==> config.mk <==
export PLATFORM = asap7
export DESIGN_NAME = fetch_sequencer
export DESIGN_NICKNAME = d
export VERILOG_FILES = /design/src/rtl/cpu_pkg.sv /design/src/rtl/sat_counter.sv /design/src/rtl/fetch_sequencer.sv
export SDC_FILE = /design/constraint.sdc
export NUM_CORES = 1
export LEC_CHECK = 0
export CORE_MARGIN = 1.2
export CORE_UTILIZATION = 60
export CORNER = BC
export DETAILED_ROUTE_END_ITERATION = 10
export DONT_BUFFER_PORTS = 1
export PLACE_DENSITY_LB_ADDON = 0.25
export SLEW_MARGIN = 20
export SYNTH_ARGS = -nofsm -noshare
export SYNTH_HDL_FRONTEND = slang
export SYNTH_SLANG_ARGS = --single-unit
export TNS_END_PERCENT = 5
==> constraint.sdc <==
# times in ps, capacitances in fF
create_clock -name clk -period 310 [get_ports clk]
set_input_delay 62 -clock clk [delete_from_list [all_inputs] [get_ports clk]]
set_output_delay 62 -clock clk [all_outputs]
set_load 10 [all_outputs]
==> src/rtl/cpu_pkg.sv <==
// Shared CPU definitions: sequencer state encoding, default address width
// and the 3-bit opcode map that decode uses to raise halt / branch_en.
package cpu_pkg;

  localparam int unsigned DEFAULT_PC_BITS = 12;
  localparam int unsigned OPC_BITS        = 3;

  typedef enum logic [1:0] {
    IDLE = 2'd0,
    RUN  = 2'd1,
    DONE = 2'd2
  } seq_state_t;

  // Opcode map; OP_BRANCH/OP_JUMP drive branch_en, OP_HALT drives halt.
  localparam logic [OPC_BITS-1:0] OP_ALU    = 3'd0;
  localparam logic [OPC_BITS-1:0] OP_ALUI   = 3'd1;
  localparam logic [OPC_BITS-1:0] OP_LOAD   = 3'd2;
  localparam logic [OPC_BITS-1:0] OP_STORE  = 3'd3;
  localparam logic [OPC_BITS-1:0] OP_BRANCH = 3'd4;
  localparam logic [OPC_BITS-1:0] OP_JUMP   = 3'd5;
  localparam logic [OPC_BITS-1:0] OP_NOP    = 3'd6;
  localparam logic [OPC_BITS-1:0] OP_HALT   = 3'd7;

endpackage

==> src/rtl/sat_counter.sv <==
// Saturating up-counter with synchronous clear.
// Ports:
//   clk, reset : clock and asynchronous active-high reset
//   clear      : synchronous clear to zero (wins over en)
//   en         : increment by one unless already all-ones
//   count      : registered count value
module sat_counter #(
  parameter int unsigned WIDTH = 16
) (
  input  logic             clk,
  input  logic             reset,
  input  logic             clear,
  input  logic             en,
  output logic [WIDTH-1:0] count
);

  localparam logic [WIDTH-1:0] CNT_MAX = '1;

  // Count register; sticks at all-ones rather than wrapping.
  always_ff @(posedge clk or posedge reset) begin
    if (reset) begin
      count <= '0;
    end else if (clear) begin
      count <= '0;
    end else if (en && (count != CNT_MAX)) begin
      count <= count + WIDTH'(1);
    end
  end

endmodule

==> src/rtl/fetch_sequencer.sv <==
// Program-counter sequencer for the combinational instruction memory.
// Decides every cycle whether pc advances, branches, stalls or stops, and
// reports run status plus a saturating retired-instruction count.
// Ports:
//   clk, reset      : clock and asynchronous active-high reset
//   start           : launch request, honoured in IDLE or DONE only
//   stall           : hold pc; current instruction does not retire
//   halt            : current instruction is a halt; retires, then stop
//   branch_en       : take branch_target as next pc
//   branch_target   : absolute branch destination
//   pc              : registered instruction-memory address
//   running / done  : registered status flags
//   instr_count     : retired instructions since the last start
module fetch_sequencer
  import cpu_pkg::*;
#(
  parameter int unsigned         PC_BITS  = DEFAULT_PC_BITS,
  parameter logic [PC_BITS-1:0]  START_PC = '0,
  parameter int unsigned         CNT_BITS = 16
) (
  input  logic                clk,
  input  logic                reset,
  input  logic                start,
  input  logic                stall,
  input  logic                halt,
  input  logic                branch_en,
  input  logic [PC_BITS-1:0]  branch_target,
  output logic [PC_BITS-1:0]  pc,
  output logic                running,
  output logic                done,
  output logic [CNT_BITS-1:0] instr_count
);

  localparam logic [PC_BITS-1:0] PC_MAX = '1;

  seq_state_t state;
  logic       cnt_clear;
  logic       cnt_en;

  // A launch clears the count; any non-stalled RUN cycle (or a halt) retires one.
  assign cnt_clear = (state != RUN) && start;
  assign cnt_en    = (state == RUN) && (halt || !stall);

  // State, pc and status flags; priority in RUN is halt > stall > branch > sequential.
  always_ff @(posedge clk or posedge reset) begin
    if (reset) begin
      state   <= IDLE;
      pc      <= '0;
      running <= 1'b0;
      done    <= 1'b0;
    end else begin
      case (state)
        IDLE, DONE: begin
          if (start) begin
            state   <= RUN;
            pc      <= START_PC;
            running <= 1'b1;
            done    <= 1'b0;
          end
        end
        RUN: begin
          if (halt) begin
            state   <= DONE;
            running <= 1'b0;
            done    <= 1'b1;
          end else if (stall) begin
            state <= RUN;
          end else if (branch_en) begin
            pc <= branch_target;
          end else if (pc != PC_MAX) begin
            pc <= pc + PC_BITS'(1);
          end else begin
            // Runaway guard: last address retires, then stop instead of wrapping.
            state   <= DONE;
            running <= 1'b0;
            done    <= 1'b1;
          end
        end
        default: begin
          state   <= IDLE;
          running <= 1'b0;
          done    <= 1'b0;
        end
      endcase
    end
  end

  sat_counter #(
    .WIDTH (CNT_BITS)
  ) u_instr_cnt (
    .clk   (clk),
    .reset (reset),
    .clear (cnt_clear),
    .en    (cnt_en),
    .count (instr_count)
  );

endmodule

======== After elaboration in Yosys (flattened, before gate mapping) ========
Cells that the tools add are included.
word-level totals
  bits in registers ....................... 32
  bits of input ports ..................... 18
  logic and storage cells ................. 59
  output and inout bits ................... 30
operators by class
  eq/ne operators ......................... 14
  add/sub/neg operators ................... 2
  mux-type cells .......................... 26
  reduce and logical (&&, ||, !) cells .... 12
operator list
  cell                                                    number
  2-to-1 mux 12 bit                                       5
  2-to-1 mux 16 bit                                       2
  case mux 12 bit (2 select lines)                        1
  adder 16 x 1 -> 16 bit (second input constant)          1
  inequality test 16 bit (second input constant)          1
  adder 12 x 1 -> 12 bit (second input constant)          1
  inequality test 12 bit (second input constant)          1
  2-to-1 mux 1 bit                                        10
  2-to-1 mux 2 bit                                        5
  inequality test 3 bit (second input constant)           3
  inequality test 4 bit (second input constant)           2
  inequality test 2 bit (second input constant)           3
  AND reduction 5 bit                                     1
  case mux 1 bit (2 select lines)                         2
  case mux 2 bit (2 select lines)                         1
  AND reduction 4 bit                                     1
  nonzero test 2 bit                                      2
  logical AND 1 bit                                       3
  inequality test 3 x 2 -> 1 bit (second input constant)  1
  AND reduction 3 bit                                     1
  == test 2 x 1 -> 1 bit (second input constant)          1
  == test 2 bit (second input constant)                   1
  zero test 2 bit                                         1
  inequality test 2 x 1 -> 1 bit (second input constant)  1
  3 further kinds                                         3

======== Depth between registers and ports, before layout ========
Gate-level depths: netlist of run 1.
  depth after elaboration ................. 6
  mapped depth ............................ 7
  gate-level depth less buffers ........... 5

======== Cells and area by module ========
Synthesis of run 1 repeated with hierarchy kept, for this count alone.
second synthesis, totals
  cell total of the unflattened synthesis .. 225
  area, all modules ....................... 31.172 µm²
modules (own cells, without submodules)
  module           times used  sequential area each (µm²)  cells an instance  area each (µm²)
  fetch_sequencer  1           6.065                       132                18.356
  sat_counter      1           6.065                       93                 12.816

======== Worst setup path before layout of run 1 ========
Ideal clock, no wire load.
  kind .................................... register -> register
  start ................................... reg u_instr_cnt.count[2]
  end ..................................... reg u_instr_cnt.count[5]
  arrival ................................. 204.1 ps
  path slack .............................. 91.1 ps
  cell stages (with the launch flop) ...... 8
  path buffers ............................ 2
  library setup time ...................... 14.8 ps
  clock period less this slack ............ 218.9 ps
  required time ........................... 295.2 ps
  cells stage by stage .................... DFFASRHQNx1 OR5x1 BUFx6f OR5x1 BUFx6f NAND2x2 OR3x2 AND3x2
between the ends
  longest elaborated chain between the ends .. 3
  elaborated cells between the ends (all ways) .. 6
  those cells by class .................... add/sub: 1; eq/ne: 1; mux: 2; reduce/logical: 2
ends and longest elaborated chain
  element                                                           RTL line                              RTL
  start: declaration                                                sat_counter.sv:14                     output logic [WIDTH-1:0] count
  start signal: assignment                                          sat_counter.sv:26                     count <= count + WIDTH'(1);
  adder 16 x 1 -> 16 bit or inequality test 16 bit (tied branches)  sat_counter.sv:26, sat_counter.sv:25
  2-to-1 mux 16 bit or logical AND 1 bit (tied branches)            sat_counter.sv:25                     end else if (en && (count != CNT_MAX)) begin
  2-to-1 mux 16 bit or nonzero test 2 bit (tied branches)           -
Parallel ways exist; a longest one is shown, timed or not. The select of a mux whose other input is x is not followed.
A chain may end at the register's enable or synchronous reset.

======== Final worst setup path of run 1 ========
Ends and elaborated chain as after synthesis.

==> qor.csv, run 1 <==
metric,value,unit
I/O pin count,48,
Final WS setup,62.6,ps
starting density of the core,0.628,
Final Hold Fails,0,
pwr/cell area,20100,nW/um^2
max-cap viol count,0,
crit path launch,u_instr_cnt.count[2],
first-pass GRT wire length,945,um
largest net degree at the start of global routing,33,
Worst Path Required,338,ps
Die W,9.39,um
Final Core Density,0.688,
"Largest stage delay, worst path",57,ps
setup TNS,0,ps
Post CTS Setup Buffer Count,0,
number of gates resized after CTS,0,
CTS sink count,32,
Gate Count Post-Synth,221,
syn_area_per_cell,0.132,sq um
"Seq/Total Area, Yosys",0.414,
"commonest non-fill, non-tap cell in the layout",INVx1,
M3 WL,297,um
worst vdd ir,0.00330,V
minimum clock period,247,ps
clock-pin slew on the worst setup and hold paths,23,ps
CP max-delay cell,OR5x1,
Worst Path Max Fanout,8,
RSZ-0062 raised after global routing,no,
layout cell share with drive strength beyond 1,0.187,
DP Area,31.4,sq um
most frequent cells in the layout,"43 x INVx1, 32 x DFFASRHQNx1, 32 x TIEHIx1",
number of remaining DRC errors,0,
maximum clock insertion buffer count,2,
R2R Path Start,u_instr_cnt.count[2],
pre-CTS setup slack,66.9,ps
Avg WL per Cell,1.96,um
HP Start,start,
Num CTS Buffers,5,
Leakage,13.9,nW
clock latency on the worst-skew pair,38,ps
slew at the pin closest to its max-slew limit,199,ps
Bufs and invs on worst path,0,
vias in the first global route,2024,
"FF+latch count, synth",32,
crit path capture type,register,
die height,9.39,um
wl on M2,184,um
synthesized area,29.3,sq um
Vias,2230,
DRT iter0 DRCs,45,
Final nets,269,
post-synth top area cell,DFFASRHQNx1,
TritonCTS clock tree,built,
fin crit share,0.798,
Final Instance Area,32.1,sq um
I/O Buffers,0,
Synth warnings,1,
H-tree levels,2,
num rows,25,
Crit Path Class,reg2reg,
Core Area,46.7,sq um
worst min-delay path category,in2reg,
Total Routing Usage GR,0.0837,
antenna-violating nets left,0,
Most used DFF post-synth,DFFASRHQNx1,
crit-path cells,OR5x1 -> OR5x1 -> NAND2x2 -> OR3x2 -> AND3x2,
asr flop ratio synth,1.00,
First-pass DRT Iterations,4,
Final setup violation count,0,
top cell type's share of synthesized area,0.414,
Crit path arrival time,275,ps
# hold bufs at CTS,0,
Crit path max-delay family,simple AND/OR/NAND/NOR gates,
status,"finished, final reports clean",
full die area,88.1,sq um
Slew Limit Fails,0,
gp weighted congestion,0.520,
total gr overflow,0,
n_diodes,0,
most frequent CP cell,OR5x1,
Synth area leaders,"DFFASRHQNx1 41%, AO32x1 8.0%, INVx1 6.4%, AO21x1 4.8%, OR4x1 3.5%",
drt total wl,591,um
M4 WL,80,um
clk_skew,3.96,ps
fmax,4040,MHz
CTS Root Buffer Type,BUFx2,
synth unique cells,32,
post-DP HPWL,433,um
Syn-to-layout area delta,9.71,%
max_slew headroom,0.378,
Via-to-Cell Ratio,7.38,
crit start category,register,
==> final timing paths <==
path | to | slack, ps | cells after the start
setup reg to reg | u_instr_cnt.count[5] | 63 | 5
hold reg to reg | u_instr_cnt.count[6] | 43 | 1
min in group asynchronous | u_instr_cnt.count[12] | 61 | 1
setup / recovery | u_instr_cnt.count[5] | 63 | 5
hold / removal | running | 23 | 1
max in group asynchronous | pc[8] | 219 | 1
==> final cells by class <==
type / instances / area [sq um]
Fill cell: 254 / 14.5
Clock buffer: 7 / 0.671
Timing Repair Buffer: 1 / 0.0875
Multi-Input combinational cell: 136 / 14.4
Sequential cell: 32 / 12.1
Tap cell: 50 / 1.46
Inverter: 43 / 1.88
Clock inverter: 1 / 0.0729
Tie cell: 32 / 1.40
==> synthesized netlist by cell type (all sizes together) (5+ instances only) <==
| master | n |
|---|---|
| OR2 | 10 |
| DFFASRHQN | 32 |
| INV | 43 |
| AND4 | 5 |
| OR3 | 7 |
| NAND2 | 6 |
| AOI21 | 6 |
| OA21 | 6 |
| OAI21 | 5 |
| XNOR2 | 6 |
| AND3 | 8 |
| AO32 | 20 |
| AND2 | 10 |
| BUF | 9 |
| OR4 | 11 |
| AO21 | 16 |
| NOR2 | 5 |
==> state kept, by name, summed over array words and instances (netlist names) <==
register	flops
pc	12
running	1
state	2
done	1
u_instr_cnt.count	16
==> metrics by stage <==
step	hold WS (ps)	std cells	total power, mW
after floorplan	39.7	252	0.522
after global placement	41.8	294	0.539
after detailed placement	42.0	294	0.542
after CTS	22.0	302	0.644
after global routing	20.5	302	0.664
final	23.2	302	0.646
==> per-layer routing <==
metal / up-vias / share of wire / GRT usage
M6: 0 / 0 / 0
M3: 173 / 0.50 / 0.174
M7: - / 0 / 0
M5: 0 / 0.049 / 0.0279
M1: 808 / - / -
M2: 1211 / 0.31 / 0.164
M4: 38 / 0.14 / 0.0426
==> cells by family after synthesis <==
group,Yosys count,share of synthesized area
flops,32,0.414
compound gates,61,0.231
buf+inv,52,0.0916
other cells,1,0.00149
xor+xnor,6,0.0339
simple gates,69,0.228
==> report_power, final <==
part / internal (mW) / total [mW] / leakage (nW) / switching (mW)
sequential: 0.166 / 0.215 / 3.33 / 0.0491
clock: 0.0492 / 0.105 / 0.538 / 0.0560
combinational: 0.0888 / 0.326 / 10.1 / 0.237
==> worst reg2reg max path: stages (launching register included) <==
cell and delay, ps:
DFFASRHQNx1 55, OR5x1 55, OR5x1 58, NAND2x2 28, OR3x2 21, AND3x2 20
Note: power is estimated with default switching activity, not from simulation.
==> inputs of run 2 (changes only) <==
==> constraint.sdc (replaced) <==
# times in ps, capacitances in fF
create_clock -name clk -period 260 [get_ports clk]
set_input_delay 52 -clock clk [delete_from_list [all_inputs] [get_ports clk]]
set_output_delay 52 -clock clk [all_outputs]
set_load 10 [all_outputs]
==> run 2 against run 1 <==
  * Critical path depth unchanged
  * Critical path type unchanged
  * Final area rose by 1.1%
  * Sequential power rose by 20%
==> qor.csv, run 2 (same netlist as run 1, synthesis figures left out) <==
metric,value,unit
status,"finished, final reports clean",
CTS sink count,32,
HP Start,start,
worst min-delay path category,in2reg,
Via-to-Cell Ratio,7.20,
Final Instance Area,32.5,sq um
H-tree levels,2,
R2R Setup Slk,33,ps
most frequent cells in the layout,"43 x INVx1, 32 x DFFASRHQNx1, 32 x TIEHIx1",
vias in the first global route,2041,
DP Area,31.7,sq um
Die W,9.39,um
I/O Buffers,0,
reg2reg end,u_instr_cnt.count[5],
Worst Path Required,288,ps
drt total wl,591,um
I/O pin count,48,
top flop regs,"u_instr_cnt.count: 16 flops, pc: 12 flops, state: 2 flops",
Total Routing Usage GR,0.0827,
largest net degree at the start of global routing,33,
setup TNS,0,ps
crit path capture type,register,
fillers,263,
Finished Layout Cells,306,
num rows,25,
RSZ-0062 raised after global routing,no,
DRT iter0 DRCs,37,
maximum clock insertion buffer count,2,
fmax,4410,MHz
clk_skew,3.67,ps
Core Area,46.7,sq um
first-pass GRT wire length,940,um
number of flip-flops in the largest register,16,
First-pass DRT Iterations,3,
# hold bufs at CTS,0,
Syn-to-layout area delta,10.9,%
number of remaining DRC errors,0,
slew at the pin closest to its max-slew limit,78.6,ps
crit start category,register,
crit path capture,u_instr_cnt.count[5],
die height,9.39,um
Tot Pwr,0.770,mW
Final setup violation count,0,
Crit path arrival time,255,ps
number of gates resized after CTS,0,
starting density of the core,0.628,
most flop-heavy register,u_instr_cnt.count,
Worst Path Max Fanout,8,
placed cell count,298,
full die area,88.1,sq um
gp weighted congestion,0.539,
minimum clock period,227,ps
Num CTS Buffers,5,
area occupied by multi-input gates,14.4,sq um
clock latency on the worst-skew pair,38,ps
post-DP HPWL,444,um
Crit Path Class,reg2reg,
Final nets,273,
Vias,2204,
Slew Limit Fails,0,
max_slew headroom,0.754,
total gr overflow,0,
CTS Root Buffer Type,BUFx2,
antenna-violating nets left,0,
crit path launch,u_instr_cnt.count[0],
Post CTS Setup Buffer Count,0,
n_diodes,0,
Final Hold Fails,0,
register area,12.1,sq um
R2R Path Start,u_instr_cnt.count[0],
Leakage,14.4,nW
TritonCTS clock tree,built,
Worst Reg-to-Reg Cells,5,
fin crit share,0.873,
Avg WL per Cell,1.93,um
layout cell share with drive strength beyond 1,0.199,
pwr/cell area,23700,nW/um^2
clock-pin slew on the worst setup and hold paths,24,ps
max-cap viol count,0,
worst vdd ir,0.00498,V
"commonest non-fill, non-tap cell in the layout",INVx1,
## run 2: metrics by stage
step                      hold slack, ps  utilization  setup slack, ps
after floorplan                     39.7            -             41.1
after global placement              41.7        0.680             41.4
after detailed placement            41.8        0.680             37.9
after CTS                           12.1        0.696             36.0
after global routing                10.4        0.696             28.4
final                               12.5        0.696             33.0
## run 2: critical path, stage by stage (launching register included)
cell         delay [ps]
DFFASRHQNx1          58
OR5x1                36
OR5x1                52
NAND2x2              28
OR3x2                20
AND3x2               20
## run 2: worst min path at each step
stage,to,cells past startpoint
2_1_floorplan,u_instr_cnt.count[6],1
3_3_place_gp,u_instr_cnt.count[6],1
3_5_place_dp,u_instr_cnt.count[6],1
4_1_cts,running,1
5_1_grt,running,1
6_report,running,1
## run 2: per-layer routing
layer	GRT usage	wire length (um)
M7	0	0
M6	0	0
M5	0.0236	30
M4	0.0440	72
M3	0.174	298
M2	0.161	189
## run 2: area by class of cell
cell class                      count  share of cell area
Multi-Input combinational cell    136               0.444
Sequential cell                    32               0.374
Inverter                           43              0.0579
Tap cell                           50              0.0449
Tie cell                           32              0.0431
Clock buffer                        7              0.0207
Timing Repair Buffer                5              0.0135
Clock inverter                      1             0.00225
## run 2: where the power goes
group / switching (mW) / internal, mW / total (mW)
Sequential: 0.0594 / 0.197 / 0.257
Clock: 0.0660 / 0.0587 / 0.125
Combinational: 0.282 / 0.106 / 0.388
Total: 0.407 / 0.362 / 0.770
==> inputs of run 3 (changes only) <==
--- a/config.mk
+++ b/config.mk
@@ -10,6 +10,7 @@
 export CORNER = BC
 export DETAILED_ROUTE_END_ITERATION = 10
 export DONT_BUFFER_PORTS = 1
+export GPL_TIMING_DRIVEN = 0
 export PLACE_DENSITY_LB_ADDON = 0.25
 export SLEW_MARGIN = 20
 export SYNTH_ARGS = -nofsm -noshare
==> run 3 against run 2 <==
  * Clock skew is essentially flat
  * Power grew 5.8%
  * Non-clock buffer count up 4
  * Register-to-register slack got worse by 5 ps
  * Global-route usage increased by 0.072 points
  * Critical path depth rose by 2
  * Largest power group unchanged
==> qor.csv, run 3 (same netlist as run 1, synthesis figures left out) <==
metric,value,unit
Syn-to-layout area delta,13.0,%
Worst Path Max Fanout,8,
worst min-delay path category,in2reg,
Total Routing Usage GR,0.0834,
HP Start,start,
clock-pin slew on the worst setup and hold paths,24,ps
Crit Path Class,reg2reg,
TritonCTS clock tree,built,
number of gates resized after CTS,0,
RSZ-0062 raised after global routing,no,
number of flip-flops in the largest register,16,
CTS sink count,32,
CTS Root Buffer Type,BUFx2,
post-DP HPWL,444,um
full die area,88.1,sq um
R2R Path Start,u_instr_cnt.count[2],
Final nets,277,
setup TNS,0,ps
maximum clock insertion buffer count,2,
worst vdd ir,0.00451,V
reg2reg end,u_instr_cnt.count[5],
Leakage,15.1,nW
Num CTS Buffers,5,
most flop-heavy register,u_instr_cnt.count,
top flop regs,"u_instr_cnt.count: 16 flops, pc: 12 flops, state: 2 flops",
most frequent cells in the layout,"43 x INVx1, 32 x DFFASRHQNx1, 32 x TIEHIx1",
Post CTS Setup Buffer Count,0,
I/O Buffers,0,
Crit path arrival time,260,ps
Worst Path Required,288,ps
clk_skew,3.68,ps
DRT iter0 DRCs,42,
Final Hold Fails,0,
Via-to-Cell Ratio,7.21,
max-cap viol count,0,
largest net degree at the start of global routing,33,
drt total wl,589,um
R2R Setup Slk,28,ps
slew at the pin closest to its max-slew limit,201,ps
pwr/cell area,24600,nW/um^2
"commonest non-fill, non-tap cell in the layout",INVx1,
I/O pin count,48,
minimum clock period,232,ps
vias in the first global route,2027,
Hold EP,running,
first-pass GRT wire length,943,um
layout cell share with drive strength beyond 1,0.212,
fin crit share,0.892,
n_diodes,0,
Vias,2234,
crit start category,register,
fmax,4310,MHz
antenna-violating nets left,0,
clock latency on the worst-skew pair,38,ps
status,"finished, final reports clean",
Die W,9.39,um
H-tree levels,2,
num rows,25,
max_slew headroom,0.371,
crit path capture type,register,
First-pass DRT Iterations,4,
number of remaining DRC errors,0,
Final setup violation count,0,
Worst Reg-to-Reg Cells,7,
Slew Limit Fails,0,
die height,9.39,um
# hold bufs at CTS,0,
Avg WL per Cell,1.90,um
total gr overflow,0,
hold path depth,1,
Core Area,46.7,sq um
Tot Pwr,0.814,mW
gp weighted congestion,0.532,
starting density of the core,0.628,
[run 3: cell count changes in the layout (fill, tap and decap cells not counted)]
cell    change
BUFx2       +6
BUFx3       -5
BUFx6f      +2
BUFx12      +1
BUFx8       +1
INVx3       -1
[run 3: worst max path at each step]
stage	slack (ps)	startpoint	end
final	28	u_instr_cnt.count[2]	u_instr_cnt.count[5]
after global routing	23	u_instr_cnt.count[2]	u_instr_cnt.count[5]
after CTS	30	u_instr_cnt.count[2]	u_instr_cnt.count[5]
after detailed placement	31	u_instr_cnt.count[0]	u_instr_cnt.count[5]
after global placement	32	u_instr_cnt.count[0]	u_instr_cnt.count[5]
after floorplan	41	u_instr_cnt.count[2]	u_instr_cnt.count[5]
[run 3: power by group]
| part | total [mW] | switching (mW) | internal [mW] |
|---|---|---|---|
| Sequential | 0.250 | 0.0527 | 0.198 |
| Combinational | 0.405 | 0.290 | 0.115 |
| Clock | 0.159 | 0.0646 | 0.0947 |
[run 3: final cells by class]
type	instances	area (sq um)
Multi-Input combinational cell	136	14.4
Fill cell	267	13.6
Sequential cell	32	12.1
Inverter	43	1.88
Tap cell	50	1.46
Tie cell	32	1.40
Clock buffer	8	1.01
Buffer	9	0.802
[run 3: metrics by stage]
stage	hold WS, ps	cells	setup WS [ps]	utilization	area, sq um
final	13.1	310	28.0	0.709	33.1
after global routing	11.3	310	22.5	0.709	33.1
after CTS	12.6	310	29.6	0.709	33.1
after detailed placement	41.7	302	31.1	0.688	32.1
after global placement	41.3	302	31.6	0.688	32.1
after floorplan	39.7	252	41.1	-	30.6
[run 3: metal layers]
metal  vias to the layer above  track usage  wire, um
M3                         162        0.168       286
M7                           -            0         0
M5                           0       0.0308        36
M4                          31       0.0449        78
M6                           0            0         0
M2                        1218        0.164       187
M1                         823            -         -
[run 3: critical path: stages (launching register included)]
cell and delay [ps]:
DFFASRHQNx1 56, OR5x1 38, BUFx6f 17, OR5x1 34
BUFx6f 17, NAND2x2 17, OR3x2 19, AND3x2 20
